File: src/rtl/apb_master.sv
// APB (AMBA3-style) requester: turns one-at-a-time valid/ready commands into
// SETUP/ACCESS bus cycles and returns a one-cycle response pulse.
// Optional feature macro: APB_TIMEOUT_EN aborts an ACCESS phase after
// TIMEOUT_CYCLES wait cycles with an error response.
module apb_master #(
    parameter int ADDR_W         = 32,
    parameter int DATA_W         = 32,
    parameter int TIMEOUT_CYCLES = 16
) (
    input  logic              PCLK,
    input  logic              PRESET,
    input  logic              cmd_valid,
    output logic              cmd_ready,
    input  logic              cmd_write,
    input  logic [ADDR_W-1:0] cmd_addr,
    input  logic [DATA_W-1:0] cmd_wdata,
    output logic              rsp_valid,
    output logic [DATA_W-1:0] rsp_rdata,
    output logic              rsp_err,
    output logic              PSEL,
    output logic              PENABLE,
    output logic              PWRITE,
    output logic [ADDR_W-1:0] PADDR,
    output logic [DATA_W-1:0] PWDATA,
    input  logic              PREADY,
    input  logic [DATA_W-1:0] PRDATA,
    input  logic              PSLVERR
);

    typedef enum logic [1:0] {
        ST_IDLE   = 2'd0,
        ST_SETUP  = 2'd1,
        ST_ACCESS = 2'd2
    } state_t;

    state_t            state_r;
    state_t            state_s;
    logic              psel_s;
    logic              penable_s;
    logic              pwrite_s;
    logic [ADDR_W-1:0] paddr_s;
    logic [DATA_W-1:0] pwdata_s;
    logic              rsp_valid_s;
    logic [DATA_W-1:0] rsp_rdata_s;
    logic              rsp_err_s;
    logic              timeout_s;

    // Only the command handshake is combinational: a new command is taken in IDLE.
    assign cmd_ready = (state_r == ST_IDLE);

`ifdef APB_TIMEOUT_EN
    localparam int CNT_W = $clog2(TIMEOUT_CYCLES + 1);

    logic [CNT_W-1:0] wait_cnt_r;

    // The last permitted wait cycle is reached when TIMEOUT_CYCLES-1 waits are behind us.
    assign timeout_s = (wait_cnt_r == CNT_W'(TIMEOUT_CYCLES - 1));

    // Wait-state counter: cleared while in SETUP, advances on every stalled ACCESS cycle.
    always_ff @(posedge PCLK or posedge PRESET) begin
        if (PRESET) begin
            wait_cnt_r <= {CNT_W{1'b0}};
        end else if (state_r == ST_SETUP) begin
            wait_cnt_r <= {CNT_W{1'b0}};
        end else if ((state_r == ST_ACCESS) && !PREADY) begin
            wait_cnt_r <= wait_cnt_r + CNT_W'(1);
        end else begin
            wait_cnt_r <= wait_cnt_r;
        end
    end
`else
    logic unused_timeout_s;

    // Without the timeout feature ACCESS waits for PREADY indefinitely.
    assign timeout_s        = 1'b0;
    assign unused_timeout_s = (TIMEOUT_CYCLES != 32'sd0);
`endif

    // Next-state and next-output logic; bus fields hold unless a command is captured.
    always_comb begin
        state_s     = state_r;
        psel_s      = PSEL;
        penable_s   = PENABLE;
        pwrite_s    = PWRITE;
        paddr_s     = PADDR;
        pwdata_s    = PWDATA;
        rsp_valid_s = 1'b0;
        rsp_rdata_s = rsp_rdata;
        rsp_err_s   = rsp_err;
        case (state_r)
            ST_IDLE: begin
                if (cmd_valid) begin
                    state_s   = ST_SETUP;
                    psel_s    = 1'b1;
                    penable_s = 1'b0;
                    pwrite_s  = cmd_write;
                    paddr_s   = cmd_addr;
                    pwdata_s  = cmd_write ? cmd_wdata : {DATA_W{1'b0}};
                end else begin
                    state_s = ST_IDLE;
                end
            end
            ST_SETUP: begin
                state_s   = ST_ACCESS;
                penable_s = 1'b1;
            end
            ST_ACCESS: begin
                if (PREADY) begin
                    state_s     = ST_IDLE;
                    psel_s      = 1'b0;
                    penable_s   = 1'b0;
                    rsp_valid_s = 1'b1;
                    rsp_err_s   = PSLVERR;
                    rsp_rdata_s = PWRITE ? {DATA_W{1'b0}} : PRDATA;
                end else if (timeout_s) begin
                    state_s     = ST_IDLE;
                    psel_s      = 1'b0;
                    penable_s   = 1'b0;
                    rsp_valid_s = 1'b1;
                    rsp_err_s   = 1'b1;
                    rsp_rdata_s = {DATA_W{1'b0}};
                end else begin
                    state_s = ST_ACCESS;
                end
            end
            default: begin
                state_s   = ST_IDLE;
                psel_s    = 1'b0;
                penable_s = 1'b0;
            end
        endcase
    end

    // State and registered outputs; reset drops the bus immediately and cancels any response.
    always_ff @(posedge PCLK or posedge PRESET) begin
        if (PRESET) begin
            state_r   <= ST_IDLE;
            PSEL      <= 1'b0;
            PENABLE   <= 1'b0;
            PWRITE    <= 1'b0;
            PADDR     <= {ADDR_W{1'b0}};
            PWDATA    <= {DATA_W{1'b0}};
            rsp_valid <= 1'b0;
            rsp_rdata <= {DATA_W{1'b0}};
            rsp_err   <= 1'b0;
        end else begin
            state_r   <= state_s;
            PSEL      <= psel_s;
            PENABLE   <= penable_s;
            PWRITE    <= pwrite_s;
            PADDR     <= paddr_s;
            PWDATA    <= pwdata_s;
            rsp_valid <= rsp_valid_s;
            rsp_rdata <= rsp_rdata_s;
            rsp_err   <= rsp_err_s;
        end
    end

endmodule

File: config.mk
export PLATFORM = ihp-sg13g2
export DESIGN_NAME = apb_master
export DESIGN_NICKNAME = d
export VERILOG_FILES = /design/src/rtl/apb_master.sv
export SDC_FILE = /design/constraint.sdc
export NUM_CORES = 1
export LEC_CHECK = 0
export BUFFER_PORTS_ARGS = -buffer_cell sg13g2_buf_2
export CAP_MARGIN = 5
export CORE_ASPECT_RATIO = 0.9
export CORE_MARGIN = 22
export CORE_UTILIZATION = 35
export DETAILED_ROUTE_END_ITERATION = 12
export PLACE_DENSITY_LB_ADDON = 0.12
export SLEW_MARGIN = 20
export SYNTH_ARGS = -nofsm -noshare
export SYNTH_HDL_FRONTEND = slang
export SYNTH_SLANG_ARGS = --single-unit
export TNS_END_PERCENT = 20
File: constraint.sdc
create_clock -name PCLK -period 2.1 [get_ports PCLK]
set_clock_uncertainty 0.2 [all_clocks]
set_input_delay 0 -clock PCLK [delete_from_list [all_inputs] [get_ports PCLK]]
set_output_delay 0 -clock PCLK [all_outputs]
set_load 0.01 [all_outputs]
== Word level (Yosys, flattened, before mapping) ==
Cells that the tools add are included.
Widths: inputs -> output; s select.

* Multiplexer cells: 14
* Equality and inequality tests: 4
* Reduce and logical (&&, ||, !) cells: 5
* Bitwise operators: 1

{| class="wikitable"
|+ Operators with widths
! kind !! number
|-
| $mux 32 || 3
|-
| $mux 1 || 7
|-
| $pmux 1 s3 || 2
|-
| $pmux 2 s3 || 1
|-
| $reduce_and 2->1 || 3
|-
| $ne 2x2->1 const B || 2
|-
| $reduce_and 3->1 || 1
|-
| $eq 2x1->1 const B || 1
|-
| $eq 2x2->1 const B || 1
|-
| $logic_not 2->1 || 1
|-
| $mux 2 || 1
|-
| $not 1->1 || 1
|}

* Register bits after elaboration: 103
* Output and inout bits: 102
* Logic and storage cells: 33

== Logic depth before layout (Yosys ltp) ==
Gate-level depths: netlist (run 1).

* Depth in word-level cells: 3
* Gate-level depth with buffers: 7

== Worst setup path after synthesis (run 1) ==
OpenSTA, ideal clock, no wires.

* Kind: register -> register
* Start: register state_r[1]
* End: register PWRITE
* Path buffers: 3
* Data arrival time: 0.754 ns
* Setup slack: 1.024 ns
* Cell stages (with the launch flop): 6
* Clock period less this slack: 1.076 ns
* Setup time: 0.122 ns
* Path through: dfrbpq_1 -> buf_2 -> nor3_2 -> buf_8 -> buf_8 -> mux2_1

* Word-level cells in the longest chain between the ends: 2

{| class="wikitable"
|+ Ends and longest elaborated chain
! element !! line !! text
|-
| start, declared || 36 || <nowiki>state_t state_r;</nowiki>
|-
| start signal, assigned || 147 || <nowiki>state_r <= state_s;</nowiki>
|-
| $logic_not 2->1 || 90 || <nowiki>case (state_r)</nowiki>
|-
| $reduce_and 2->1 (no line) || n/a ||
|-
| end signal, assigned || 150 || <nowiki>PWRITE <= pwrite_s;</nowiki>
|-
| end, declared || 22 || <nowiki>output logic PWRITE,</nowiki>
|}

Every way passes these cells.
A chain may end at the register's enable or synchronous reset.

== Final worst setup path (run 1) ==
* Start: register state_r[1]
* End: register rsp_rdata[26]

* Word-level cells in the longest chain between the ends: 2

{| class="wikitable"
|+ Ends and longest elaborated chain
! element !! line !! text
|-
| $eq 2x2->1 || 90 ||
|-
| $reduce_and 2->1 (no line) || n/a ||
|-
| end signal, assigned || 144 || <nowiki>rsp_rdata <= {DATA_W{1'b0}};</nowiki>
|-
| end signal, assigned || 154 || <nowiki>rsp_rdata <= rsp_rdata_s;</nowiki>
|-
| end, declared || 18 || <nowiki>output logic [DATA_W-1:0] rsp_rdata,</nowiki>
|}

Every way passes these cells.

==> results of run 1 <==
-- state kept, by name (all words and copies together) (netlist names) --
register / flops
PADDR: 32
PENABLE: 1
PSEL: 1
PWDATA: 32
PWRITE: 1
rsp_err: 1
rsp_rdata: 32
rsp_valid: 1
state_r: 2
-- metrics by stage --
stage / std cells / instance area [sq um]
floorplan: 336 / 7750
global placement: 565 / 9700
detailed placement: 565 / 9700
CTS: 710 / 12400
global route: 713 / 12500
finish: 713 / 12500
-- layout make-up --
type	count	area, sq um
fill	1099	9400
clock buffer	17	749
timing repair buffer	374	4210
sequential	103	5050
multi-input combinational	206	2410
clock inverter	9	49.0
inverter	4	23.6
-- worst paths after layout --
| check | from | to | slack (ps) | depth (start not counted) |
|---|---|---|---|---|
| setup / recovery | state_r[1] | rsp_rdata[26] | 470 | 4 |
| hold / removal | PRDATA[7] | rsp_rdata[7] | 50 | 4 |
| setup reg to reg | state_r[1] | rsp_rdata[26] | 470 | 4 |
| hold reg to reg | rsp_rdata[15] | rsp_rdata[15] | 80 | 2 |
| max in group asynchronous | PRESET | PWDATA[27] | 900 | 6 |
| min in group asynchronous | PRESET | state_r[0] | 150 | 3 |
-- cells by family (layout without fill, tap and decap cells) --
kind of cell,count (synthesis),after routing
buffers and inverters,27,404
DFF,103,103
muxes,66,66
and+or+nand+nor,103,103
AOI/OAI and AO/OA,37,37
-- tightest hold or removal path, cell delays in order --
cell           delay [ps]
dlygate4sd3_1         360
buf_2                  70
nand2b_1               40
o21ai_1                50
-- power groups by stage --
stage / Clock, mW / Combinational [mW] / Sequential (mW)
global placement: 0 / 2.13 / 4.31
CTS: 1.77 / 2.32 / 4.30
floorplan: 0 / 0.984 / 4.42
detailed placement: 0 / 2.15 / 4.30
global route: 1.83 / 2.51 / 4.37
finish: 1.73 / 2.30 / 4.29
-- synth_stat cells --
| library cell | instances |
|---|---|
| a21oi_1 | 2 |
| and2_1 | 32 |
| buf_1 | 10 |
| buf_2 | 7 |
| buf_4 | 1 |
| buf_8 | 5 |
| dfrbpq_1 | 103 |
| inv_1 | 4 |
| mux2_1 | 66 |
| nand2_1 | 34 |
| nand2b_1 | 32 |
| nand3_1 | 1 |
| nand3b_1 | 1 |
| nor2_1 | 2 |
| nor3_2 | 1 |
| o21ai_1 | 35 |
-- metal layers --
metal	global-route usage	wire length, um	part of all wire	up-vias
Metal2	0.188	11300	0.56	1613
Metal1	-	-	-	1950
Metal3	0.115	8950	0.44	17
Metal5	0	0	0	-
Metal4	0	57	0.0028	0
==> flow_metrics.env, run 1 <==
export IMPL_run_status="complete, but fails checks"
export IMPL_failed_checks="max-fanout violations"
export IMPL_cp_num_buf_inv=2
export IMPL_max_freq_ghz=0.612
export IMPL_cts_tree="built"
export IMPL_synth_seq_cells=103
export IMPL_grt_pass1_wl_mm=29.6
export IMPL_clk_pin_slew_ps=30
export IMPL_crit_type="reg2reg"
export IMPL_dr_total_vias=3580
export IMPL_hold_violations=0
export IMPL_clock_latency_ps=300
export IMPL_p_leak_nw=716
export IMPL_synth_nets=438
export IMPL_layout_drive_gt1_share=0.313
export IMPL_first_pass_iters=4
export IMPL_ys_top_cells_by_area="dfrbpq_1 65%, mux2_1 15%, o21ai_1 4.1%, and2_1 3.7%, nand2b_1 3.7%"
export IMPL_setup_slack_ps=465
export IMPL_hold_ws_ps=45.1
export IMPL_clock_sinks=103
export IMPL_cp_max_fo=8
export IMPL_cp_slowest_stage_delay_ps=380
export IMPL_hp_class="in2reg"
export IMPL_p_comb_frac=0.277
export IMPL_cp_required_ps=2080
export IMPL_most_common_layout_cells="203 x buf_2, 122 x dlygate4sd3_1, 103 x dfrbpq_1"
export IMPL_core_sq_um=21900
export IMPL_worstPathArrival_ps=1620
export IMPL_path_cells="nand3b_1, buf_1, o21ai_1, dlygate4sd3_1"
export IMPL_area_growth_pct=61.1
export IMPL_dp_hpwl_mm=14.9
export IMPL_synthMuxAreaShare=0.155
export IMPL_synth_xor_area_frac=0
export IMPL_antenna_cells=0
export IMPL_post_place_ws_ps=636
export IMPL_first_iter_violations=140
export IMPL_power_internal_mw=6.43
export IMPL_num_rows=37
export IMPL_place_congestion=0.557
export IMPL_start_util=0.354
export IMPL_rsz0062_at_grt="false"
export IMPL_p_switching_mw=1.88
export IMPL_setup_viol=0
export IMPL_tightestPinTransition_ps=345
export IMPL_io_pins=204
export IMPL_postCtsSetupBuffers=0
export IMPL_synth_top_cell_by_area="dfrbpq_1"
export IMPL_endpoint_kind="flop"
export IMPL_routed_via_density=5.02
export IMPL_tns_ps=0
export IMPL_dieArea_sq_um=37200
export IMPL_yosys_area_share_simple=0.114
export IMPL_overflow=0
export IMPL_die_h_um=185
export IMPL_htreeDepth=4
export IMPL_num_tap_cells=0
export IMPL_portBuffers=203
export IMPL_avgRoutedWirePerCell_um=28.5
export IMPL_cts_root_buf="buf_8"
export IMPL_period_needed_ps=1630
export IMPL_clkPwrFrac=0.208
export IMPL_maxCapViolCount=0
export IMPL_ir_drop_v=0.00589
export IMPL_synth_cells=336
export IMPL_ant_nets=0
export IMPL_yosysUniqueCellTypes=16
export IMPL_finalCritPeriodShare=0.778
export IMPL_ctsHoldBuffers=119
export IMPL_track_usage=0.0737
export IMPL_yosysSeqAreaShare=0.651
export IMPL_drv_fanout=1
export IMPL_cts_resized=0
export IMPL_critical_path_slowest_cell="dlygate4sd3_1"
export IMPL_seq_power_share=0.516
export IMPL_synth_compound_area_share=0.0433
export IMPL_grt_max_degree=17
export IMPL_drcViolationCount=0
export IMPL_power_density_nw_per_um2=666
export IMPL_wirelength_mm=20.3
export IMPL_grt_pass1_vias=3993
export IMPL_die_x_um=201
export IMPL_crit_family="buffers and inverters"
export IMPL_antenna_found_initial=0
export IMPL_clock_path_buffers=2
export IMPL_synth_top_cell_area_share=0.651
export IMPL_start_kind="flop"
export IMPL_finalMaxSlewViolations=0
export IMPL_final_common_cell="buf_2"
export IMPL_relSlewSlack=0.863
export IMPL_syn_avg_cell_area_sq_um=23.1
export IMPL_p_total_mw=8.31
export IMPL_synth_comb_area_leader="multiplexers"
export IMPL_p_sw_frac=0.227
export IMPL_post_route_util=0.571
export IMPL_syn_area_sq_um=7750
export IMPL_final_nets=808
export IMPL_cts_buffers=17
export IMPL_yosys_warnings=1
Power figures use the tool's default switching activity.
==> run 2: changes to the inputs <==
Clock period 2.1 ns to 1.5 ns, I/O delays scaled along.
==> flow_metrics.env, run 2 (synthesized netlist as in run 1, its figures left out) <==
export IMPL_clk_pin_slew_ps=30
export IMPL_worstPathArrival_ps=1370
export IMPL_clock_sinks=103
export IMPL_hold_violations=0
export IMPL_num_tap_cells=0
export IMPL_seq_power_share=0.512
export IMPL_routed_via_density=4.99
export IMPL_cts_tree="built"
export IMPL_grt_max_degree=17
export IMPL_rsz0062_at_grt="false"
export IMPL_overflow=0
export IMPL_maxCapViolCount=0
export IMPL_layout_drive_gt1_share=0.320
export IMPL_core_sq_um=21900
export IMPL_start_kind="flop"
export IMPL_register_area_sq_um=5050
export IMPL_period_needed_ps=1400
export IMPL_final_nets=821
export IMPL_avgRoutedWirePerCell_um=27.6
export IMPL_die_h_um=185
export IMPL_critical_path_slowest_cell="dlygate4sd3_1"
export IMPL_ir_drop_v=0.0117
export IMPL_portBuffers=203
export IMPL_path_cells="nor3_2, buf_2, mux2_1, dlygate4sd3_1"
export IMPL_dr_total_vias=3621
export IMPL_failed_checks="max-fanout violations"
export IMPL_wirelength_mm=20.0
export IMPL_post_route_util=0.577
export IMPL_p_leak_nw=703
export IMPL_most_common_layout_cells="210 x buf_2, 126 x dlygate4sd3_1, 102 x dfrbpq_1"
export IMPL_finalCritPeriodShare=0.936
export IMPL_tns_ps=0
export IMPL_p_switching_mw=2.65
export IMPL_tightestPinTransition_ps=234
export IMPL_clock_path_buffers=2
export IMPL_crit_family="buffers and inverters"
export IMPL_cp_slowest_stage_delay_ps=390
export IMPL_endpoint_kind="flop"
export IMPL_grt_pass1_wl_mm=29.1
export IMPL_cts_root_buf="buf_8"
export IMPL_grt_pass1_vias=4085
export IMPL_first_pass_iters=4
export IMPL_htreeDepth=4
export IMPL_num_rows=37
export IMPL_clock_latency_ps=290
export IMPL_drv_fanout=1
export IMPL_clkPwrFrac=0.205
export IMPL_io_pins=204
export IMPL_max_freq_ghz=0.713
export IMPL_die_x_um=201
export IMPL_fill_cells=1117
export IMPL_finalMaxSlewViolations=0
export IMPL_dp_hpwl_mm=15.2
export IMPL_power_density_nw_per_um2=929
export IMPL_cp_num_buf_inv=2
export IMPL_ant_nets=0
export IMPL_antenna_cells=0
export IMPL_first_iter_violations=96
export IMPL_p_sw_frac=0.225
export IMPL_setup_viol=0
export IMPL_dieArea_sq_um=37200
export IMPL_power_internal_mw=9.09
export IMPL_place_congestion=0.560
export IMPL_final_common_cell="buf_2"
export IMPL_cp_max_fo=8
export IMPL_top_regs="PADDR x32, PWDATA x32, rsp_rdata x32"
export IMPL_hp_class="in2reg"
export IMPL_start_util=0.354
export IMPL_crit_type="reg2reg"
export IMPL_hold_ws_ps=22.6
export IMPL_track_usage=0.0711
export IMPL_cp_required_ps=1470
export IMPL_drcViolationCount=0
export IMPL_antenna_found_initial=0
export IMPL_area_growth_pct=63.0
export IMPL_relSlewSlack=0.906
export IMPL_p_comb_frac=0.283
export IMPL_run_status="complete, but fails checks"
export IMPL_multiInputGateArea_sq_um=2410
export IMPL_cts_buffers=17
## run 2: cell types whose count changed in the layout (fill, tap and decap cells not counted), sizes merged
cell	before	now
buf	269	278
dlygate4sd3	122	126
## run 2: path summary, 6_finish.rpt
path	cells after the start	to	slack [ps]	start
setup / recovery	4	PADDR[23]	100	state_r[0]
hold / removal	4	PWRITE	20	cmd_write
setup reg to reg	4	PADDR[23]	100	state_r[0]
hold reg to reg	2	rsp_rdata[26]	80	rsp_rdata[26]
max in group asynchronous	5	PADDR[24]	470	PRESET
min in group asynchronous	3	rsp_err	160	PRESET
## run 2: power groups by stage
stage	combinational (mW)	sequential [mW]	clock, mW
2_1_floorplan	1.38	6.19	0
3_5_place_dp	3.01	6.06	0
6_report	3.32	6.01	2.41
4_1_cts	3.34	6.03	2.46
3_3_place_gp	2.97	6.05	0
5_1_grt	3.61	6.13	2.55
## run 2: cell type report
type	instances	area share
clock buffers	17	0.0593
multi-input cells	206	0.191
flip-flops and latches	103	0.400
clock inverters	9	0.00388
inverters	4	0.00187
repair buffers	387	0.344
## run 2: per-layer routing
metal	wire, um	track usage	up-vias
Metal1	-	-	1971
Metal2	10900	0.176	1626
Metal3	9050	0.115	24
Metal4	116	0	0
Metal5	0	0	-
## run 2: worst reg2reg max path: stages, from the launching register on
cell and delay, ps:
dfrbpq_1 220, nor3_2 130, buf_2 170, mux2_1 190, dlygate4sd3_1 390
## run 2: through the flow
| step | instance area, sq um | instances | worst slack, ps | total power [mW] |
|---|---|---|---|---|
| floorplan | 7750 | 336 | 191 | 7.57 |
| CTS | 12500 | 721 | 23.1 | 11.8 |
| finish | 12600 | 726 | 96.5 | 11.7 |
| global placement | 9760 | 573 | 226 | 9.02 |
| detailed placement | 9760 | 573 | 195 | 9.07 |
| global route | 12600 | 726 | 4.54 | 12.3 |
## run 2: what timing repair did
action / 4_1_cts / 5_1_grt
endpoints found under the hold margin: 114 / 14
resized for setup: 0 / 2
setup buffers: 0 / 1
hold buffers: 122 / 4
endpoints found under the setup margin: 0 / 6
==> run 3: changes to the inputs <==
Settings changed: CORE_ASPECT_RATIO 0.9 to 2, HOLD_SLACK_MARGIN set to 0.03.
==> flow_metrics.env, run 3 (synthesized netlist as in run 1, its figures left out) <==
export IMPL_die_h_um=254
export IMPL_tns_ps=0
export IMPL_path_cells="nand3b_1, buf_2, buf_2, o21ai_1, dlygate4sd3_1"
export IMPL_place_congestion=0.587
export IMPL_first_iter_violations=104
export IMPL_rsz0062_at_grt="false"
export IMPL_clock_latency_ps=300
export IMPL_clk_pin_slew_ps=30
export IMPL_setup_slack_ps=88.3
export IMPL_cp_required_ps=1480
export IMPL_post_place_ws_ps=187
export IMPL_cts_root_buf="buf_8"
export IMPL_area_growth_pct=64.0
export IMPL_maxCapViolCount=0
export IMPL_clock_path_buffers=2
export IMPL_hold_depth=3
export IMPL_antenna_found_initial=0
export IMPL_layout_drive_gt1_share=0.327
export IMPL_max_freq_ghz=0.708
export IMPL_num_rows=55
export IMPL_antenna_cells=0
export IMPL_core_sq_um=21900
export IMPL_r2r_cells=5
export IMPL_crit_top_cell="buf_2"
export IMPL_start_util=0.355
export IMPL_tightestPinTransition_ps=249
export IMPL_first_pass_iters=4
export IMPL_p_leak_nw=700
export IMPL_run_status="complete, but fails checks"
export IMPL_cp_max_fo=6
export IMPL_dieArea_sq_um=38000
export IMPL_cts_tree="built"
export IMPL_drcViolationCount=0
export IMPL_avgRoutedWirePerCell_um=28.7
export IMPL_wirelength_mm=20.9
export IMPL_postCtsSetupBuffers=0
export IMPL_overflow=0
export IMPL_dp_cells=568
export IMPL_ir_drop_v=0.0162
export IMPL_num_tap_cells=0
export IMPL_crit_type="reg2reg"
export IMPL_grt_pass1_wl_mm=30.5
export IMPL_routed_via_density=5.04
export IMPL_endpoint_kind="flop"
export IMPL_drv_fanout=1
export IMPL_finalCritPeriodShare=0.941
export IMPL_cts_buffers=17
export IMPL_die_x_um=149
export IMPL_failed_checks="max-fanout violations"
export IMPL_endpoint="rsp_rdata[17]"
export IMPL_cp_startpoint="state_r[0]"
export IMPL_grt_max_degree=17
export IMPL_dp_hpwl_mm=15.5
export IMPL_start_kind="flop"
export IMPL_clock_sinks=103
export IMPL_setup_viol=0
export IMPL_final_common_cell="buf_2"
export IMPL_worstPathArrival_ps=1390
export IMPL_ant_nets=0
export IMPL_critical_path_slowest_cell="dlygate4sd3_1"
export IMPL_r2r_start="state_r[0]"
export IMPL_r2r_slack_ps=90
export IMPL_io_pins=204
export IMPL_finalMaxSlewViolations=0
export IMPL_relSlewSlack=0.901
export IMPL_final_nets=822
export IMPL_most_common_layout_cells="217 x buf_2, 133 x dlygate4sd3_1, 102 x dfrbpq_1"
export IMPL_r2r_end="rsp_rdata[17]"
export IMPL_period_needed_ps=1410
export IMPL_power_density_nw_per_um2=923
export IMPL_hp_class="in2reg"
export IMPL_dr_total_vias=3662
export IMPL_htreeDepth=4
export IMPL_finalNonFillerCells=727
export IMPL_track_usage=0.0748
export IMPL_cp_slowest_stage_delay_ps=380
export IMPL_hold_violations=0
export IMPL_portBuffers=203
export IMPL_top_regs="PADDR x32, PWDATA x32, rsp_rdata x32"
export IMPL_grt_pass1_vias=4053
## run 3: cell types whose count changed in the layout (fill, tap and decap cells not counted)
| cell | before | now |
|---|---|---|
| buf_2 | 210 | 217 |
| buf_1 | 49 | 37 |
| dlygate4sd3_1 | 126 | 133 |
| buf_4 | 2 | 1 |
## run 3: what timing repair did
action / 4_1_cts / 5_1_grt
hold buffers: 121 / 12
endpoints found under the hold margin: 118 / 23
resized for setup: 0 / 4
setup endpoints to repair: 0 / 3
## run 3: cell type report
cell class                      instances  area, sq um
Fill cell                            1105         9150
Sequential cell                       103         5050
Timing Repair Buffer                  388         4420
Multi-Input combinational cell        206         2410
Clock buffer                           17          749
Clock inverter                          9         49.0
Inverter                                4         23.6
## run 3: where the power goes
part / switching, mW / internal, mW
Combinational: 1.40 / 1.89
Sequential: 0.475 / 5.54
Clock: 0.806 / 1.61
Total: 2.68 / 9.05
## run 3: through the flow
step	total power, mW	hold slack [ps]	utilization	cell area [sq um]
floorplan	7.57	-91.1	-	7750
global placement	9.02	-24.4	0.445	9730
detailed placement	9.07	-18.7	0.445	9730
CTS	11.8	-237	0.572	12500
global route	12.3	34.2	0.581	12700
finish	11.7	53.4	0.581	12700
## run 3: worst min-delay path by stage
| stage | endpoint | slack (ps) | from |
|---|---|---|---|
| detailed placement | rsp_rdata[13] | -20 | PRDATA[13] |
| CTS | PWDATA[3] | -240 | cmd_wdata[3] |
| floorplan | rsp_rdata[0] | -90 | PRDATA[0] |
| global placement | rsp_rdata[28] | -20 | PRDATA[28] |
| finish | PADDR[31] | 50 | cmd_addr[31] |
| global route | rsp_rdata[28] | 30 | PRDATA[28] |
## run 3: per-layer routing
| metal | track usage | wire length, um | up-vias |
|---|---|---|---|
| Metal2 | 0.188 | 11100 | 1645 |
| Metal5 | 0 | 0 | - |
| Metal4 | 0 | 124 | 0 |
| Metal1 | - | - | 1981 |
| Metal3 | 0.119 | 9650 | 36 |
## run 3: critical path, delay by kind of cell, from the launching register on
kind | cells | cell delay [ps]
compound gates | 1 | 100
buf+inv | 3 | 630
flops | 1 | 220
simple gates | 1 | 150
